`config.mk`:
```
export PLATFORM = ihp-sg13g2
export DESIGN_NAME = debug_dump_controller_flat
export DESIGN_NICKNAME = d
export VERILOG_FILES = /design/src/rtl/debug_dump_controller_if.sv /design/src/rtl/debug_dump_controller.sv /design/src/flat_wrapper.sv
export SDC_FILE = /design/constraint.sdc
export NUM_CORES = 1
export LEC_CHECK = 0
export BUFFER_PORTS_ARGS = -buffer_cell sg13g2_buf_2
export CAP_MARGIN = 0
export CELL_PAD_IN_SITES_DETAIL_PLACEMENT = 0
export CELL_PAD_IN_SITES_GLOBAL_PLACEMENT = 1
export CORE_ASPECT_RATIO = 0.9
export CORE_MARGIN = 17
export CORE_UTILIZATION = 47
export DETAILED_ROUTE_END_ITERATION = 8
export HOLD_SLACK_MARGIN = 0.1
export PLACE_DENSITY = 0.83
export SLEW_MARGIN = 20
export SYNTH_ARGS = -nofsm -noshare
export SYNTH_HDL_FRONTEND = slang
export SYNTH_SLANG_ARGS = --single-unit
```
`constraint.sdc`:
```
create_clock -name clk -period 2.7 [get_ports clk]
set_input_delay 0 -clock clk [delete_from_list [all_inputs] [get_ports clk]]
set_output_delay 0 -clock clk [all_outputs]
set_load 0.03 [all_outputs]
```
`src/rtl/debug_dump_controller_if.sv`:
```
// debug_dump_controller_if: UART command/response and snapshot-mux signals of the debug dump controller
// Ports (as modport views):
//   slave  (controller): in rx_data, rx_done_tick, tx_done_tick, word_in;
//                        out tx_start, tx_data, word_idx, pipe_clk_en, busy
//   master (environment): the mirror of slave
interface debug_dump_controller_if #(
    parameter int IDX_BITS = 6
);
    logic [7:0]          rx_data;
    logic                rx_done_tick;
    logic                tx_done_tick;
    logic                tx_start;
    logic [7:0]          tx_data;
    logic [IDX_BITS-1:0] word_idx;
    logic [31:0]         word_in;
    logic                pipe_clk_en;
    logic                busy;
    modport slave (
        input  rx_data, rx_done_tick, tx_done_tick, word_in,
        output tx_start, tx_data, word_idx, pipe_clk_en, busy
    );
    modport master (
        output rx_data, rx_done_tick, tx_done_tick, word_in,
        input  tx_start, tx_data, word_idx, pipe_clk_en, busy
    );
endinterface

```
`src/rtl/debug_dump_controller.sv`:
```
// debug_dump_controller: debug UART command decoder, pipeline clock gate and snapshot frame sender
// Ports: clk, reset (sync, active-high); bus (debug_dump_controller_if.slave) carries
//   rx_data/rx_done_tick from the UART receiver, tx_start/tx_data/tx_done_tick to the transmitter,
//   word_idx/word_in to the snapshot mux, pipe_clk_en to the pipeline and the busy flag.
// Optional feature: define DEBUG_FRAME_HDR_EN to wrap each frame in an A5 header and an XOR checksum byte.
module debug_dump_controller #(
    parameter int         NUM_WORDS = 48,
    parameter int         IDX_BITS  = 6,
    parameter logic [7:0] CMD_STEP  = 8'h73,
    parameter logic [7:0] CMD_RUN   = 8'h72,
    parameter logic [7:0] CMD_HALT  = 8'h68,
    parameter logic [7:0] CMD_DUMP  = 8'h64
) (
    input logic clk,
    input logic reset,
    debug_dump_controller_if.slave bus
);
    typedef enum logic [2:0] {IDLE, STEP, LOAD, SEND, WAIT} state_t;
    state_t state, state_nx, wait_nx;
    logic run_mode;
    logic [31:0] shift;
    logic [1:0] byte_cnt;
    logic last_word, word_end;
    assign last_word = bus.word_idx == IDX_BITS'(NUM_WORDS - 1);
    assign word_end = byte_cnt == 2'd3;
`ifdef DEBUG_FRAME_HDR_EN
    typedef enum logic [1:0] {PH_HDR, PH_DATA, PH_CKS} phase_t;
    phase_t phase;
    logic [7:0] csum;
    localparam state_t FRAME_FIRST = SEND;
    // after the last data byte the checksum goes out through SEND/WAIT as one more byte
    assign wait_nx = phase == PH_HDR ? LOAD : phase == PH_CKS ? IDLE :
                     !word_end ? SEND : last_word ? SEND : LOAD;
`else
    localparam state_t FRAME_FIRST = LOAD;
    assign wait_nx = !word_end ? SEND : last_word ? IDLE : LOAD;
`endif
    always_comb begin
        state_nx = state;
        case (state)
            IDLE: if (bus.rx_done_tick)
                      state_nx = bus.rx_data == CMD_STEP && !run_mode ? STEP :
                                 bus.rx_data == CMD_DUMP ? FRAME_FIRST : IDLE;
            STEP: state_nx = FRAME_FIRST;
            LOAD: state_nx = SEND;
            SEND: state_nx = WAIT;
            WAIT: if (bus.tx_done_tick) state_nx = wait_nx;
            default: state_nx = IDLE;
        endcase
    end
    assign bus.busy = state != IDLE;
    assign bus.pipe_clk_en = state == IDLE ? run_mode : state == STEP;
    always_ff @(posedge clk) begin
        if (reset) state <= IDLE;
        else state <= state_nx;
    end
    always_ff @(posedge clk) begin
        if (reset) begin
            run_mode     <= 1'b0;
            shift        <= '0;
            byte_cnt     <= '0;
            bus.word_idx <= '0;
            bus.tx_start <= 1'b0;
            bus.tx_data  <= '0;
`ifdef DEBUG_FRAME_HDR_EN
            phase <= PH_HDR;
            csum  <= '0;
`endif
        end else begin
            // tx_start is registered so it lines up with the freshly loaded tx_data
            bus.tx_start <= state == SEND;
            // halt is honoured even mid-frame; run is only taken while idle
            if (bus.rx_done_tick && bus.rx_data == CMD_HALT) run_mode <= 1'b0;
            else if (bus.rx_done_tick && bus.rx_data == CMD_RUN && state == IDLE) run_mode <= 1'b1;
            if (state == IDLE) bus.word_idx <= '0;
            if (state == LOAD) begin
                shift    <= bus.word_in;
                byte_cnt <= '0;
            end
            if (state == SEND) bus.tx_data <= shift[31:24];
`ifdef DEBUG_FRAME_HDR_EN
            if (state == SEND && phase == PH_DATA) csum <= csum ^ shift[31:24];
            if (state_nx == SEND && (state == IDLE || state == STEP)) begin
                shift <= {8'hA5, 24'h0};
                phase <= PH_HDR;
                csum  <= '0;
            end
`endif
            if (state == WAIT && bus.tx_done_tick) begin
                shift    <= shift << 8;
                byte_cnt <= byte_cnt + 2'd1;
`ifdef DEBUG_FRAME_HDR_EN
                if (phase == PH_HDR) phase <= PH_DATA;
                if (phase == PH_DATA && word_end) begin
                    bus.word_idx <= last_word ? '0 : bus.word_idx + 1'b1;
                    if (last_word) begin
                        shift <= {csum, 24'h0};
                        phase <= PH_CKS;
                    end
                end
`else
                if (word_end) bus.word_idx <= last_word ? '0 : bus.word_idx + 1'b1;
`endif
            end
        end
    end
endmodule
```
`src/flat_wrapper.sv`:
```
// flat-port wrapper written by rule: the top's interface ports become plain ports
module debug_dump_controller_flat 
#(
    parameter int         NUM_WORDS = 48,
    parameter int         IDX_BITS  = 6,
    parameter logic [7:0] CMD_STEP  = 8'h73,
    parameter logic [7:0] CMD_RUN   = 8'h72,
    parameter logic [7:0] CMD_HALT  = 8'h68,
    parameter logic [7:0] CMD_DUMP  = 8'h64
)
  (clk, reset, bus_rx_data, bus_rx_done_tick, bus_tx_done_tick, bus_word_in, bus_tx_start, bus_tx_data, bus_word_idx, bus_pipe_clk_en, bus_busy);
  debug_dump_controller_if #(.IDX_BITS(IDX_BITS)) bus_i ();
  input logic clk;
  input logic reset;
  input wire logic [$bits(bus_i.rx_data)-1:0] bus_rx_data;
  input wire logic [$bits(bus_i.rx_done_tick)-1:0] bus_rx_done_tick;
  input wire logic [$bits(bus_i.tx_done_tick)-1:0] bus_tx_done_tick;
  input wire logic [$bits(bus_i.word_in)-1:0] bus_word_in;
  output wire logic [$bits(bus_i.tx_start)-1:0] bus_tx_start;
  output wire logic [$bits(bus_i.tx_data)-1:0] bus_tx_data;
  output wire logic [$bits(bus_i.word_idx)-1:0] bus_word_idx;
  output wire logic [$bits(bus_i.pipe_clk_en)-1:0] bus_pipe_clk_en;
  output wire logic [$bits(bus_i.busy)-1:0] bus_busy;
  assign bus_i.rx_data = bus_rx_data;
  assign bus_i.rx_done_tick = bus_rx_done_tick;
  assign bus_i.tx_done_tick = bus_tx_done_tick;
  assign bus_i.word_in = bus_word_in;
  assign bus_tx_start = bus_i.tx_start;
  assign bus_tx_data = bus_i.tx_data;
  assign bus_word_idx = bus_i.word_idx;
  assign bus_pipe_clk_en = bus_i.pipe_clk_en;
  assign bus_busy = bus_i.busy;
  debug_dump_controller #(.NUM_WORDS(NUM_WORDS), .IDX_BITS(IDX_BITS), .CMD_STEP(CMD_STEP), .CMD_RUN(CMD_RUN), .CMD_HALT(CMD_HALT), .CMD_DUMP(CMD_DUMP)) u_core (.clk(clk), .reset(reset), .bus(bus_i));
endmodule
```
# Word level (Yosys, flattened, before mapping)
# Cells that the tools add are included.
[op_classes]
eq_ne = 12
add_sub_neg = 2
muxes = 16
n_reduce_logical = 12
[op_table]
columns = ["op", "n"]
rows = [
  ["2-to-1 mux 32 bit", 2],
  ["equality test 8 x 7 -> 1 bit (second input constant)", 4],
  ["2-to-1 mux 6 bit", 4],
  ["one-hot mux 3 bit (5 select lines)", 1],
  ["2-to-1 mux 3 bit", 4],
  ["2-to-1 mux 2 bit", 4],
  ["adder 6 x 1 -> 6 bit (second input constant)", 1],
  ["equality test 3 x 2 -> 1 bit (second input constant)", 2],
  ["equality test 6 bit (second input constant)", 1],
  ["logical AND 1 bit", 5],
  ["!= test 2 bit (second input constant)", 2],
  ["OR reduction 2 bit", 2],
  ["equality test 3 x 1 -> 1 bit (second input constant)", 1],
  ["equality test 3 bit (second input constant)", 1],
  ["logical NOT 3 bit", 1],
  ["nonzero test 3 bit", 1],
  ["adder 2 x 1 -> 2 bit (second input constant)", 1],
  ["equality test 2 bit (second input constant)", 1],
  ["AND reduction 2 bit", 1],
  ["nonzero test 2 bit", 1],
  ["logical NOT 1 bit", 1],
  ["2-to-1 mux 1 bit", 1],
]
[totals]
input_bits = 44
out_inout_bits = 17
regBits = 53
elab_cells = 50

# Depth between registers and ports, before layout
# Gate-level depths: netlist (run 1).
[logic_depth]
ltp_word = 5
mapped_depth = 7

# Worst setup path after synthesis (run 1)
# OpenSTA, ideal clock, no wires.
[synth_path]
path_type = "reg-to-reg"
from = "register u_core.bus.word_idx[0] (netlist name)"
to = "register u_core.bus.word_idx[4] (netlist name)"
path_buffers = 0
stages_incl_launch_ff = 5
arrival_ns = 0.813
synth_period_minus_slack_ns = 0.942
path_slack_ns = 1.758
path_cell_list = "dfrbpq_1 -> and4_1 -> nand3_1 -> or3_1 -> o21ai_1"
[synth_via]
elab_chain_len = 4
elab_cells_between_ends = 5
[synth_rtl]
columns = ["element", "line", "source"]
rows = [
  ["adder 6 x 1 -> 6 bit / equality test 6 bit (equally long branches)", "debug_dump_controller.sv:102, debug_dump_controller.sv:24", ""],
  ["2-to-1 mux 6 bit * (2 in a row)", "debug_dump_controller.sv:102", "if (word_end) bus.word_idx <= last_word ? '0 : bus.word_idx + 1'b1;"],
  ["2-to-1 mux 6 bit *", "debug_dump_controller.sv:89", "if (state == WAIT && bus.tx_done_tick) begin"],
]
# Every way passes the cells marked *; elsewhere a longest branch is shown, timed or not.
# A chain may end at the register's enable or synchronous reset.

# Final worst setup path (run 1)
[layout_path]
from = "register u_core.state[0]"
to = "register u_core.state[0]"
[layout_via]
elab_chain_len = 3
elab_cells_between_ends = 9
[layout_rtl]
columns = ["element", "line", "source"]
rows = [
  ["start: declaration", "debug_dump_controller.sv:19", "state_t state, state_nx, wait_nx;"],
  ["start signal: assignment", "debug_dump_controller.sv:55", "else state <= state_nx;"],
  ["equality test 3 bit / logical NOT 3 bit (equally long branches)", "debug_dump_controller.sv:40", "case (state)"],
  ["!= test 2 bit (no source line)", "--", ""],
  ["AND reduction 2 bit (no source line)", "--", ""],
]
# Several ways; a longest one is shown, not always the timed one.

==> out/qor.csv, run 1 <==
metric,value,unit
Synth top area share,0.550,
HP Class,flip-flop to flip-flop,
wire length per cell,20.7,microns
clk sinks,53,
row cnt,24,
initial antenna violation count,0,
Final #Nets,488,
P&R area growth vs syn,35.5,%
# Taps,0,
max-fanout violation count,0,
status,finished clean,
latest clock arrival within the worst-skew pair,0.23,ns
RSZ-0062 raised after global routing,no,
Main synth FF type,dfrbpq_1,
router iterations before antenna repair,4,
CP Launch Type,flip-flop,
# diodes,0,
"Reg clk slew, reported paths",0.05,ns
synth unique cells,29,
worst slew pin tran,0.307,ns
Fin. Hold Viols,0,
Die ar.,18000,sq um
number of vias per cell,5.30,
Layout Cells excl Fill,445,
post-cts resize count,0,
vias in the first global route,2491,
CTS tree,done,
mean post-synth cell area,17.1,sq um
Final Slew Violations,0,
ANT nets after route,0,
hold wc startpoint,u_core.bus.tx_data[7],
Hold EP,u_core.bus.tx_data[7],
HPWL after DPL,6680,microns
DR iter-0 viols,121,
routed vias,2359,
Post CTS Setup Buffer Count,0,
Synth Register Bits,53,
total of max-cap violations,0,
DIE HEIGHT,129,microns
post-layout min period,2.13,ns
kind of cell adding the most delay to the critical path,buffers and inverters,
CTS max path bufs,2,
VDD IR max,2.05,mV
Crit path required time,2.82,ns
Achievable Freq,470,MHz
"Critical Path, Cell by Cell","nor3_2, inv_1, nor3_2, dlygate4sd3_1, nand2_1, dlygate4sd3_1, a221oi_1, dlygate4sd3_1",
CP endpoint kind,flip-flop,
GRT overflow,0,
"Setup violations, final",0,
# IOs,61,
worst path buffer plus inverter count,4,
largest net degree at the start of global routing,9,
Tcrit/Tclk final,0.787,
CTS buffer count,9,
total global routing track utilization,0.0731,
reg2reg end,u_core.state[0],
Inst Count DP,390,
Setup TNS Final,0,ns
Yosys warnings,1,
Metal2 Wirelength,5120,microns
"most used cell, CP",dlygate4sd3_1,
Reg-to-Reg Start,u_core.state[0],
routability congestion estimate,0.507,
PortBufs,60,
critical path arrival,2.24,ns
core area,9540,sq um
Slowest cell on crit path,dlygate4sd3_1,
R2R depth,8,
Rel. slew slack,0.878,
Metal3 wire len,3980,microns
clock root cell,buf_4,
Mapped Area,4720,sq um
Hold Path Stages,2,
Initial Util,0.495,
Setup Skew,0.00367,ns
Max H-tree Level,3,
Reg2Reg Setup Slack,0.57,ns
share of cells above drive strength 1,0.162,
worst-path fanout max,7,
Residual DRC,0,
leading area contributor after synthesis,dfrbpq_1,
Routed WL,9230,microns
Die Wd,140,microns
"slowest stage delay, CP",0.41,ns
CP Class,flip-flop to flip-flop,
Metal4 wire length,127,microns
sequential element share of the synthesized area,0.550,
leak pwr,231,nW
Power per Cell Area,223,nW/um^2
Tot Pwr,0.00143,W
first-pass GRT wire length,14800,microns
Mapped Cells,276,
CTS Hold Bufs,43,
# fillers,487,
Area contributors post-synth,"dfrbpq_1 55%, a21oi_1 9.4%, nand3_1 6.3%, nand2_1 6.0%, a22oi_1 5.5%",
-- kinds of logic after synthesis --
| kind of cell | after synthesis | share of synthesized area |
|---|---|---|
| buffers and inverters | 28 | 0.0638 |
| AOI/OAI and AO/OA | 79 | 0.163 |
| and+or+nand+nor | 111 | 0.207 |
| muxes | 3 | 0.0115 |
| other | 1 | 0.00154 |
| xor gates and xnor gates | 1 | 0.00307 |
| DFF | 53 | 0.550 |
-- cells in the mapped netlist, drive strengths merged (3+ instances only) --
master and instances:
nand2 39, nand2b 4, nor4 3, nand3b 3, nor3 4, mux2 3
nand3 33, o21ai 4, a21oi 49, a22oi 24, nor2 10, and2 4
buf 23, inv 5, dfrbpq 53
-- state kept, by name, indices dropped and copies added (netlist names) --
name,cells
u_core.bus.tx_data,8
u_core.bus.tx_start,1
u_core.bus.word_idx,6
u_core.byte_cnt,2
u_core.run_mode,1
u_core.shift,32
u_core.state,3
-- cell type report --
cell class	count	area [sq um]	share of cell area
inverter	5	27.2	0.00425
clock buffer	9	131	0.0204
timing repair buffer	128	1430	0.223
tie	53	385	0.0601
multi-input combinational	194	1820	0.284
clock inverter	3	16.3	0.00255
sequential	53	2600	0.406
-- placed cells by master, fill, tap and decap left out, types with 3 or more instances in the layout --
cell type       n
a21oi_1        49
a22oi_1        24
and2_1          4
buf_1          25
buf_2          60
buf_4           9
dfrbpq_1       53
dlygate4sd3_1  43
inv_1           8
mux2_1          3
nand2_1        39
nand2b_1        4
nand3_1        33
nand3b_1        3
nor2_1          9
nor4_1          3
o21ai_1         4
tiehi          53
-- worst max path at each step --
stage | slack [ns] | end | start | cells past startpoint
finish | 0.57 | u_core.state[0] | u_core.state[0] | 8
global placement | 1.38 | u_core.shift[20] | u_core.state[0] | 6
detailed placement | 1.31 | u_core.shift[11] | u_core.state[0] | 7
floorplan | 1.76 | u_core.bus.word_idx[4] | u_core.bus.word_idx[0] | 4
global route | 0.43 | u_core.state[0] | u_core.state[0] | 8
CTS | 0.61 | u_core.state[0] | u_core.state[0] | 8
-- report_power, final --
group	internal, W	switching, W
Sequential	0.00106	0.000000264
Combinational	0.0000482	0.0000307
Clock	0.000126	0.000164
-- worst min-delay path, delay by kind of cell (launching register included) --
kind / cells / cell delay [ns]
flops: 1 / 0.18
simple gates: 1 / 0.03
compound gates: 1 / 0.05
-- through the flow --
step	setup WS [ns]	hold WS [ns]	instance area, sq um	util
after floorplan	1.76	0.106	5100	-
after global placement	1.38	0.172	5550	0.582
after detailed placement	1.31	0.180	5550	0.582
after CTS	0.613	0.298	6400	0.671
after global routing	0.429	0.287	6400	0.671
final	0.574	0.299	6400	0.671
-- layer usage --
metal	vias up	GRT usage	share of wire
Metal5	-	0	0
Metal2	1024	0.190	0.55
Metal4	0	0	0.014
Metal1	1305	-	-
Metal3	30	0.113	0.43
No activity file was read; power rests on OpenSTA's default activity.
==> run 2, diff against run 1 <==
CORE_UTILIZATION = 43   (was 47)
PLACE_DENSITY = 0.77   (was 0.83)
clock period = 2.1 ns   (was 2.7 ns; I/O delays follow)
==> run 2 against run 1 <==
  * Via count decreased by 0.42%
  * Clock skew up 0.0017 ns
  * Maximum frequency increased by 9.6%
  * Critical path type unchanged
  * Cell count unchanged
  * Combinational power increased by 28%
  * Sequential share of layout area did not move
  * Largest cell class unchanged
  * Routed wire length down 0.75%
  * Register-to-register slack worse by 0.41 ns
  * Non-clock buffer count unchanged
==> out/qor.csv, run 2 (same netlist as run 1, synthesis figures left out) <==
metric,value,unit,change
Metal2 Wirelength,5170,microns,+1.1%
number of vias per cell,5.28,,-0.42%
latest clock arrival within the worst-skew pair,0.24,ns,about the same
Final #Nets,488,,unchanged
Initial Util,0.455,,-0.0406
Slowest cell on crit path,dlygate4sd3_1,,
PortBufs,60,,unchanged
total of max-cap violations,0,,unchanged
Layout Cells excl Fill,445,,unchanged
Metal3 wire len,3960,microns,-0.63%
# IOs,61,,unchanged
"Setup violations, final",0,,unchanged
status,finished clean,,
"most common cell after layout, fill and taps aside",buf_2,,
# diodes,0,,unchanged
routed vias,2349,,-0.42%
router iterations before antenna repair,4,,unchanged
Post CTS Setup Buffer Count,0,,unchanged
worst-path fanout max,8,,+1
Largest register FFs,32,,unchanged
Routed WL,9160,microns,-0.75%
# fillers,564,,+16%
VDD IR max,4.14,mV,+100%
Die Wd,144,microns,+3.4%
Power per Cell Area,287,nW/um^2,+29%
CP Class,flip-flop to flip-flop,,
DR iter-0 viols,144,,+19%
Residual DRC,0,,unchanged
share of cells above drive strength 1,0.162,,unchanged
Hold EP,u_core.bus.tx_data[3],,
HP Class,flip-flop to flip-flop,,
Tcrit/Tclk final,0.924,,+0.136
CP Launch Type,flip-flop,,
RSZ-0062 raised after global routing,no,,
Fin. Hold Viols,0,,unchanged
reg2reg end,u_core.state[0],,
critical path arrival,2.06,ns,-0.18 ns
Rel. slew slack,0.885,,+0.00690
Setup TNS Final,0,ns,unchanged
post-layout min period,1.94,ns,-0.186 ns
R2R depth,8,,unchanged
CTS tree,done,,
Metal4 wire length,28,microns,-78%
post-cts resize count,0,,unchanged
CTS max path bufs,2,,unchanged
largest net degree at the start of global routing,9,,unchanged
Die ar.,19300,sq um,+6.9%
ANT nets after route,0,,unchanged
Largest Register,u_core.shift,,
Inst Count DP,390,,unchanged
"Critical Path, Cell by Cell","buf_1, nor3_2, inv_1, nor3_2, nand2_1, dlygate4sd3_1, a221oi_1, dlygate4sd3_1",,
wire length per cell,20.6,microns,-0.75%
max-fanout violation count,0,,unchanged
leak pwr,282,nW,+22%
GRT overflow,0,,unchanged
Hold Path Stages,2,,unchanged
core area,10400,sq um,+8.9%
Setup Skew,0.00539,ns,+0.00172 ns
top flop regs,"u_core.shift x32, u_core.bus.tx_data x8, u_core.bus.word_idx x6",,
Crit path required time,2.22,ns,-0.60 ns
# Taps,0,,unchanged
Reg-to-Reg Start,u_core.state[2],,
clock root cell,buf_4,,
worst slew pin tran,0.289,ns,-0.0173 ns
Reg2Reg Setup Slack,0.16,ns,-0.41 ns
"commonest cells after routing, fill and taps aside","60 x buf_2, 53 x dfrbpq_1, 53 x tiehi",,
first-pass GRT wire length,15200,microns,+2.4%
DIE HEIGHT,133,microns,+3.4%
Achievable Freq,515,MHz,+9.6%
Final Slew Violations,0,,unchanged
P&R area growth vs syn,35.5,%,unchanged
"slowest stage delay, CP",0.41,ns,about the same
vias in the first global route,2597,,+4.3%
hold wc startpoint,u_core.bus.tx_data[3],,
final hold slack,0.298,ns,-0.000697 ns
"Reg clk slew, reported paths",0.05,ns,about the same
Max H-tree Level,3,,unchanged
clk sinks,53,,unchanged
Tot Pwr,0.00184,W,+29%
routability congestion estimate,0.495,,-2.3%
total global routing track utilization,0.0678,,-0.00527
CP endpoint kind,flip-flop,,
initial antenna violation count,0,,unchanged
HPWL after DPL,6880,microns,+3.0%
row cnt,25,,+4.2%
CTS buffer count,9,,unchanged
==> run 2: worst max path at each step <==
stage,end,slack (ns),from
floorplan,u_core.bus.word_idx[4],1.16,u_core.bus.word_idx[0]
global placement,u_core.shift[18],0.82,u_core.state[0]
detailed placement,u_core.shift[13],0.78,u_core.state[0]
CTS,u_core.state[0],0.19,u_core.state[2]
global route,u_core.state[0],0.004,u_core.state[2]
finish,u_core.state[0],0.16,u_core.state[2]
==> run 2: where the power goes <==
group | total (W) | internal (W) | switching (W)
registers | 0.00136 | 0.00136 | 0.000000323
clock network | 0.000375 | 0.000162 | 0.000213
logic | 0.000101 | 0.0000616 | 0.0000391
total | 0.00184 | 0.00158 | 0.000252
==> run 2: metrics by stage <==
step                 util  area, sq um  setup WS [ns]
CTS                 0.616         6400          0.188
global route        0.616         6400        0.00377
floorplan               -         5100           1.16
detailed placement  0.534         5550          0.777
global placement    0.534         5550          0.821
finish              0.616         6400          0.160
==> run 2: worst max-delay path, delay by kind of cell (launching register included) <==
kind | cells | cell delay, ns
simple gates | 3 | 0.36
compound gates | 1 | 0.15
flops | 1 | 0.24
buf+inv | 4 | 1.09
==> run 2: metal layers <==
| metal | vias to the layer above | GRT usage | part of all wire |
|---|---|---|---|
| Metal1 | 1311 | - | - |
| Metal2 | 1030 | 0.171 | 0.56 |
| Metal3 | 8 | 0.109 | 0.43 |
| Metal4 | 0 | 0 | 0.0031 |
| Metal5 | - | 0 | 0 |
==> run 2: cell type report <==
class	count	area (sq um)	area share
inverter	5	27.2	0.00425
clock inverter	3	16.3	0.00255
tie	53	385	0.0601
timing repair buffer	128	1430	0.223
clock buffer	9	131	0.0204
multi-input combinational	194	1820	0.284
sequential	53	2600	0.406
==> run 2: timing repair <==
item / CTS / global route
hold endpoints to repair: 36 / 0
setup endpoints to repair: 0 / 0
hold buffers: 43 / 0
